[config.mk]
export PLATFORM = asap7
export DESIGN_NAME = wishbone_slave_mem_flat
export DESIGN_NICKNAME = d
export VERILOG_FILES = /design/src/rtl/wb_pkg.sv /design/src/rtl/wishbone_slave_mem_if.sv /design/src/rtl/wishbone_slave_ram.sv /design/src/rtl/wishbone_slave_mem.sv /design/src/flat_wrapper.sv
export SDC_FILE = /design/constraint.sdc
export NUM_CORES = 2
export LEC_CHECK = 0
export BUFFER_PORTS_ARGS = -buffer_cell BUFx2_ASAP7_75t_R
export CORE_UTILIZATION = 55
export CORNER = BC
export CTS_CLUSTER_DIAMETER = 30
export DETAILED_ROUTE_END_ITERATION = 16
export HOLD_SLACK_MARGIN = 15.0
export PLACE_DENSITY = 0.83
export SYNTH_ARGS = -nofsm -noshare
export SYNTH_HDL_FRONTEND = slang
export SYNTH_SLANG_ARGS = --single-unit
[constraint.sdc]
# times in ps, capacitances in fF
create_clock -name clk_i -period 540 [get_ports clk_i]
set_input_delay 81 -clock clk_i [delete_from_list [all_inputs] [get_ports clk_i]]
set_output_delay 81 -clock clk_i [all_outputs]
set_load 1 [all_outputs]
[src/rtl/wb_pkg.sv]
// Shared Wishbone bus widths, responder FSM state encoding and wait-counter width.
package wb_pkg;

   localparam int unsigned WB_ADDR_W  = 16;
   localparam int unsigned WB_DATA_W  = 8;
   localparam int unsigned WAIT_CNT_W = 4;

   typedef enum logic [1:0] {
      ST_IDLE = 2'd0,
      ST_WAIT = 2'd1,
      ST_ACK  = 2'd2
   } wb_state_e;

endpackage

[src/rtl/wishbone_slave_mem_if.sv]
// Classic-cycle Wishbone bus bundle between the CPU-side master and the memory responder.
interface wishbone_slave_mem_if;
   import wb_pkg::*;

   logic                 cyc_i;
   logic                 stb_i;
   logic                 we_i;
   logic [WB_ADDR_W-1:0] adr_i;
   logic [WB_DATA_W-1:0] dat_i;
   logic [WB_DATA_W-1:0] dat_o;
   logic                 ack_o;

   modport slave (
      input  cyc_i,
      input  stb_i,
      input  we_i,
      input  adr_i,
      input  dat_i,
      output dat_o,
      output ack_o
   );

   modport master (
      output cyc_i,
      output stb_i,
      output we_i,
      output adr_i,
      output dat_i,
      input  dat_o,
      input  ack_o
   );

endinterface

[src/rtl/wishbone_slave_ram.sv]
// Single-port byte RAM: synchronous write, registered read whose output holds between reads.
module wishbone_slave_ram
   import wb_pkg::*;
#(
   parameter int unsigned ADDR_BITS = 8
) (
   input  logic                 clk_i,
   input  logic                 rst_i,
   input  logic                 we_i,
   input  logic                 re_i,
   input  logic [ADDR_BITS-1:0] addr_i,
   input  logic [WB_DATA_W-1:0] wdata_i,
   output logic [WB_DATA_W-1:0] rdata_o
);

   logic [WB_DATA_W-1:0] mem_q [2**ADDR_BITS];
   logic [WB_DATA_W-1:0] rdata_q;

   // Storage is deliberately left out of reset so contents survive it.
   always_ff @(posedge clk_i) begin
      if (we_i) begin
         mem_q[addr_i] <= wdata_i;
      end
   end

   always_ff @(posedge clk_i) begin
      if (rst_i) begin
         rdata_q <= '0;
      end else if (re_i) begin
         rdata_q <= mem_q[addr_i];
      end
   end

   assign rdata_o = rdata_q;

endmodule

[src/rtl/wishbone_slave_mem.sv]
// Wishbone classic responder: window decode, programmable wait states, one-cycle registered ack.
module wishbone_slave_mem
   import wb_pkg::*;
#(
   parameter logic [WB_ADDR_W-1:0] BASE_ADDR   = 16'h8000,
   parameter int unsigned          ADDR_BITS   = 8,
   parameter int unsigned          WAIT_STATES = 0
) (
   input  logic                  clk_i,
   input  logic                  rst_i,
   wishbone_slave_mem_if.slave   bus
);

   localparam logic [WAIT_CNT_W-1:0] WS_LOAD =
      (WAIT_STATES > 0) ? WAIT_CNT_W'(WAIT_STATES - 1) : '0;

   wb_state_e             state_q;
   logic [WAIT_CNT_W-1:0] cnt_q;
   logic                  ack_q;

   logic hit;
   logic req;
   logic access;
   logic wr_en;
   logic rd_en;

   assign hit = (bus.adr_i[WB_ADDR_W-1:ADDR_BITS] == BASE_ADDR[WB_ADDR_W-1:ADDR_BITS]);
   assign req = bus.cyc_i & bus.stb_i & hit;

   // The RAM access happens on the same edge that moves the FSM into ACK.
   always_comb begin
      access = 1'b0;
      case (state_q)
         ST_IDLE: access = req && (WAIT_STATES == 0);
         ST_WAIT: access = req && (cnt_q == '0);
         default: access = 1'b0;
      endcase
   end

   assign wr_en = access &  bus.we_i & ~rst_i;
   assign rd_en = access & ~bus.we_i & ~rst_i;

   always_ff @(posedge clk_i) begin
      if (rst_i) begin
         state_q <= ST_IDLE;
         cnt_q   <= '0;
         ack_q   <= 1'b0;
      end else begin
         ack_q <= 1'b0;
         case (state_q)
            ST_IDLE: begin
               if (req) begin
                  if (WAIT_STATES == 0) begin
                     state_q <= ST_ACK;
                     ack_q   <= 1'b1;
                  end else begin
                     state_q <= ST_WAIT;
                     cnt_q   <= WS_LOAD;
                  end
               end
            end
            ST_WAIT: begin
               if (!req) begin
                  state_q <= ST_IDLE;
               end else if (cnt_q == '0) begin
                  state_q <= ST_ACK;
                  ack_q   <= 1'b1;
               end else begin
                  cnt_q <= cnt_q - 1'b1;
               end
            end
            // Inputs are ignored here so a held strobe cannot repeat the access.
            ST_ACK: begin
               state_q <= ST_IDLE;
            end
            default: begin
               state_q <= ST_IDLE;
            end
         endcase
      end
   end

   wishbone_slave_ram #(
      .ADDR_BITS (ADDR_BITS)
   ) u_ram (
      .clk_i   (clk_i),
      .rst_i   (rst_i),
      .we_i    (wr_en),
      .re_i    (rd_en),
      .addr_i  (bus.adr_i[ADDR_BITS-1:0]),
      .wdata_i (bus.dat_i),
      .rdata_o (bus.dat_o)
   );

   assign bus.ack_o = ack_q;

endmodule

[src/flat_wrapper.sv]
// flat-port wrapper written by rule: the top's interface ports become plain ports
module wishbone_slave_mem_flat import wb_pkg::*;
#(
   parameter logic [WB_ADDR_W-1:0] BASE_ADDR   = 16'h8000,
   parameter int unsigned          ADDR_BITS   = 8,
   parameter int unsigned          WAIT_STATES = 0
)
  (clk_i, rst_i, bus_cyc_i, bus_stb_i, bus_we_i, bus_adr_i, bus_dat_i, bus_dat_o, bus_ack_o);
  wishbone_slave_mem_if bus_i ();
  input  logic clk_i;
  input  logic rst_i;
  input wire logic [$bits(bus_i.cyc_i)-1:0] bus_cyc_i;
  input wire logic [$bits(bus_i.stb_i)-1:0] bus_stb_i;
  input wire logic [$bits(bus_i.we_i)-1:0] bus_we_i;
  input wire logic [$bits(bus_i.adr_i)-1:0] bus_adr_i;
  input wire logic [$bits(bus_i.dat_i)-1:0] bus_dat_i;
  output wire logic [$bits(bus_i.dat_o)-1:0] bus_dat_o;
  output wire logic [$bits(bus_i.ack_o)-1:0] bus_ack_o;
  assign bus_i.cyc_i = bus_cyc_i;
  assign bus_i.stb_i = bus_stb_i;
  assign bus_i.we_i = bus_we_i;
  assign bus_i.adr_i = bus_adr_i;
  assign bus_i.dat_i = bus_dat_i;
  assign bus_dat_o = bus_i.dat_o;
  assign bus_ack_o = bus_i.ack_o;
  wishbone_slave_mem #(.BASE_ADDR(BASE_ADDR), .ADDR_BITS(ADDR_BITS), .WAIT_STATES(WAIT_STATES)) u_core (.clk_i(clk_i), .rst_i(rst_i), .bus(bus_i));
endmodule
=== Word level (Yosys, flattened, before mapping) ===
Memories as Yosys holds them, arrays and structs flattened. A register that Yosys moved wholly into a read port is not among the register bits.
Cells that the tools add are included.

* Register bits: 7
* Memory bits (writable): 2048
* Memories kept: 1

* $add $sub $neg: 1
* Equal/unequal tests: 4
* Mux-type cells: 11
* Bitwise operators: 9
* Reductions and logical operators: 5

{| class="wikitable"
|+ Memory list
! memory !! depth !! bits a word !! read ports !! clocked after memory_dff !! write ports !! RTL line !! text
|-
| u_core.u_ram.mem_q || 256 || 8 || 1 || 1 || 1 || wishbone_slave_ram.sv:16 || <nowiki>logic [WB_DATA_W-1:0] mem_q [2**ADDR_BITS];</nowiki>
|}

{| class="wikitable"
|+ Operators by type and width
! operator !! count
|-
| 8-bit equality test (second input constant) || 1
|-
| 1-bit AND || 6
|-
| 2-bit 2-to-1 mux || 3
|-
| 1-bit 2-to-1 mux || 5
|-
| 4-bit logical NOT || 1
|-
| 1-bit case mux with 2 select lines || 2
|-
| 2-bit case mux with 2 select lines || 1
|-
| 4-bit by 1-bit subtractor with 4-bit output (second input constant) || 1
|-
| 3-bit inequality test (second input constant) || 1
|-
| 1-bit inverter || 3
|-
| 3-bit AND reduction || 1
|-
| 2-bit by 1-bit equality test with 1-bit output (second input constant) || 1
|-
| 2-bit logical NOT || 1
|-
| 2-bit by 1-bit inequality test with 1-bit output (second input constant) || 1
|-
| 2-bit AND reduction || 1
|-
| 1-bit logical AND || 1
|}

=== Longest topological paths before layout ===
* Depth after elaboration: 8
* Gate-level depth with buffers: 12
* Depth with buffers taken out: 8

=== Modules after synthesis ===
A second synthesis with hierarchy kept.

* Cell total of the unflattened synthesis: 11400
* Area total of the unflattened synthesis: 1404.083 sq um

{| class="wikitable"
|+ By module, submodules not included
! module !! instances !! cells an instance !! area each (sq um) !! sequential area each (sq um)
|-
| wishbone_slave_ram || 1 || 11385 || 1402.290 || 599.530
|-
| wishbone_slave_mem || 1 || 15 || 1.793 || 0.583
|}

=== Worst setup path before layout ===
Ideal clock, no wire load.

* Kind: in2reg
* From: input rst_i
* To: memory u_core.u_ram.mem_q[192][5]
* Setup time: 15.1 ps
* Arrival time: 294.8 ps
* Required time: 524.9 ps
* Setup slack: 230.1 ps
* Cell stages on the path: 12
* Path buffers: 5
* Cell sequence: BUFx6f > OR4x2 > NOR3x2 > NAND2x2 > OR3x1 > BUFx6f > BUFx6f > OR3x1 > BUFx6f > BUFx6f > NAND2x1 > OA21x2

* Word-level cells in the longest chain between the ends: 4

{| class="wikitable"
|+ RTL lines
! item !! RTL line !! text
|-
| start, declared || flat_wrapper.sv:11 || <nowiki>input logic rst_i;</nowiki>
|-
| 1-bit inverter || wishbone_slave_mem.sv:40 || <nowiki>assign wr_en = access & bus.we_i & ~rst_i;</nowiki>
|-
| 1-bit AND || wishbone_slave_mem.sv:40 ||
|-
| 1-bit 2-to-1 mux || wishbone_slave_ram.sv:21 || <nowiki>if (we_i) begin</nowiki>
|-
| 1-bit 2-to-1 mux (not written as such) || wishbone_slave_ram.sv:22 || <nowiki>mem_q[addr_i] <= wdata_i;</nowiki>
|-
| end, declared || wishbone_slave_ram.sv:16 ||
|}

No other way between the ends.

=== Worst setup path in the final report ===
* From: input bus_adr_i[0]
* To: memory u_core.u_ram.mem_q[151][0]

{| class="wikitable"
|+ RTL lines
! item !! RTL line !! text
|-
| start, declared || flat_wrapper.sv:15 || <nowiki>input wire logic [$bits(bus_i.adr_i)-1:0] bus_adr_i;</nowiki>
|}

Straight into the memory's write port.

==> key figures <==
Run status
  – Status: finished, final reports clean

Clock tree
  – Clk Latency, worst-skew pair: 91 ps
  – CTS Root Cell: BUFx16f
  – CTS Buffer Depth: 3
  – Clock buffer count from CTS: 99
  – Clk slew on worst S/H paths: 15 ps
  – CTS tree: built
  – H-tree depth reported by CTS: 3
  – Clock Sinks: 2,058
  – Setup bufs post-CTS: 0

Die
  – Core box area: 2640 µm²
  – Die Height: 53.5 µm
  – Die span in x: 53.5 µm
  – Die ar.: 2860 µm²
  – Floorplan row count: 190
  – Initial Util: 55.3%
  – I/O pin total: 38

Critical path
  – Worst path cell trace: BUFx6f -> INVx3 -> OR3x1 -> OR3x1 -> NAND2x1 -> OA21x2
  – Critical path's top delay family: simple AND/OR/NAND/NOR gates
  – CP arrival: 504 ps
  – CP max-delay cell: OR3x1
  – Worst setup EP type: register
  – CP max FO: 76
  – Crit path buffers/inverters: 2
  – Critical path data required time: 611 ps
  – Most frequent CP cell: OR3x1
  – CP startpoint kind: input port
  – Kind of critical path: input port to register
  – CP max stage delay: 132 ps

Global routing
  – Tot GR Track Use: 13.0%
  – Vias in the first global route: 83,600
  – Largest net degree at the start of global routing: 106
  – First-pass GRT wire length: 47,500 µm
  – Total grt overflow: 0

Timing
  – Setup TNS: 0 ps
  – Worst Clk Skew: 12.3 ps
  – Fmax: 2310 MHz
  – Slew HR: 1.75%
  – Min cycle time layout: 433 ps
  – Final Cycle Share: 80.3%
  – # setup viols final: 0
  – Worst Setup Slack, final: 107 ps
  – Worst slew pin tran: 314 ps
  – Final hold violations: 0
  – Final Max Tran Viols: 0
  – RSZ-0062 raised after global routing: no

Routing
  – Routed WL: 32,000 µm
  – M4 WL: 4730 µm
  – Residual DRC: 0
  – Post-DR wirelength/cell: 2.92 µm
  – Initial drt markers: 3,105
  – Via-to-Cell Ratio: 8.71
  – Post-route ant nets: 0
  – Drt pass-1 iters: 5
  – M3 Wirelength: 15,700 µm
  – Vias: 95,700
  – M2 Routed Length: 10,800 µm

Cells and area
  – Post-route cell area: 1420 µm²
  – ANT cells: 0
  – Nets: 10,400
  – Post-layout util: 53.9%
  – Area Overhead vs Synth: -2.52%
  – Layout cell share with drive strength beyond 1: 35.4%

Logic synthesis
  – Synth unique cells: 30
  – Ys async rst share: 0%
  – Syn Nets: 11,300
  – Post-synth top area share: 41.1%
  – Synth Cell Area: 1460 µm²
  – Top cell type by total area after synthesis: DFFHQNx1
  – Synth area leaders: DFFHQNx1 41%, NAND2x1 19%, OA21x2 14%
  – Seq cells post-synth: 2,058
  – Synth warn: 1
  – Synth Flop Type: DFFHQNx1
  – Sequential area share after synthesis: 41.1%
  – Post-Synthesis Cells: 11,200
  – Average cell area after synthesis: 0.130 µm²

Placed design
  – Setup Slack @ Placement: 57.5 ps
  – Port bufs: 37
  – Global placer's final weighted congestion: 0.605
  – Detailed Place HPWL: 19,500 µm
  – Placed Area: 1360 µm²

Power and ir drop
  – Switching share of power: 22.1%
  – Sequential power share: 49.6%
  – PwrDens: 8090 nW/µm²
  – Worst VDD drop: 4870 µV
  – Int Power: 8.96 mW
  – P_leak: 1000 nW
  – P_sw: 2.55 mW
  – Comb power frac: 6.2%
  – Clk pwr share: 44.2%
  – Overall Power: 11.5 mW

Job
  – Number of max-cap violations: 0

Hold path
  – Min-delay worst type: input port to register
## worst paths after layout
kind	from	end	slack, ps	cells after the start
setup / recovery	bus_adr_i[0]	u_core.u_ram.mem_q[151][0]	107	6
hold / removal	bus_dat_i[0]	u_core.u_ram.mem_q[50][0]	30	2
setup reg to reg	u_core.state_q[1]	u_core.u_ram.mem_q[150][7]	161	10
hold reg to reg	u_core.u_ram.mem_q[33][5]	u_core.u_ram.mem_q[33][5]	45	2
## state kept, by name (all words and copies together) (netlist names)
name	count
u_core.bus.ack_o	1
u_core.state_q	1
u_core.u_ram.rdata_o	8
u_core.u_ram.mem_q	2048
## cell usage after synthesis, drive strengths merged, types with 5 or more instances
master	count
AND2	14
AND3	47
AND4	35
AO21	71
AO22	11
AO33	22
AOI21	8
BUF	1215
DFFHQN	2058
INV	999
NAND2	3122
OA21	2060
OA211	975
OA33	208
OAI21	5
OR2	10
OR3	328
OR4	35
OR5	7
## what timing repair did
item / in CTS / in global routing
resized for setup: 0 / 0
hold buffers: 13 / 0
hold endpoints to repair: 16 / 0
## power groups by stage
| stage | logic [mW] | clock network (mW) | registers [mW] |
|---|---|---|---|
| after floorplan | 0.600 | 0 | 5.93 |
| after global placement | 0.690 | 0 | 5.93 |
| final | 0.711 | 5.09 | 5.71 |
| after CTS | 0.695 | 5.08 | 5.72 |
| after detailed placement | 0.692 | 0 | 5.93 |
| after global routing | 0.725 | 5.23 | 5.70 |
## stage by stage
step | cells | hold slack (ps)
6_report | 11000 | 29.8
5_1_grt | 11000 | 20.4
4_1_cts | 11000 | 19.1
3_5_place_dp | 10800 | 44.7
3_3_place_gp | 10800 | 44.6
2_1_floorplan | 11200 | 43.5
## routing by layer
layer | vias to the layer above | share of wire, % | GRT usage (%)
M1 | 35300 | - | -
M2 | 52600 | 34 | 30.7
M3 | 7241 | 49 | 26.9
M4 | 500 | 15 | 3.22
M5 | 20 | 2.3 | 2.19
M6 | 4 | 0.053 | 0
M7 | - | 0.028 | 0.0193
## cell families after synthesis
kind of cell	synth area share, %
buffers and inverters	12.0
DFF	41.1
AOI/OAI and AO/OA	25.1
and+or+nand+nor	21.7
## layout by cell type, fill, tap and decap left out, types with 45 or more instances in the layout
master / count
AND3x1: 47
OA211x2: 975
BUFx6f: 45
BUFx24: 102
BUFx3: 109
NAND2x1: 3115
DFFHQNx1: 2058
INVx1: 997
OA21x2: 2060
OA33x2: 208
OR3x1: 328
AO21x1: 71
BUFx2: 49
## layout make-up
| class | count | area (µm²) |
|---|---|---|
| fill | 11800 | 1220 |
| multi-input combinational | 6966 | 684 |
| sequential | 2058 | 600 |
| clock buffer | 149 | 53.2 |
| inverter | 999 | 43.7 |
| timing repair buffer | 204 | 20.4 |
| tap | 572 | 16.7 |
| clock inverter | 33 | 4.45 |
No activity file was read; power rests on OpenSTA's default activity.
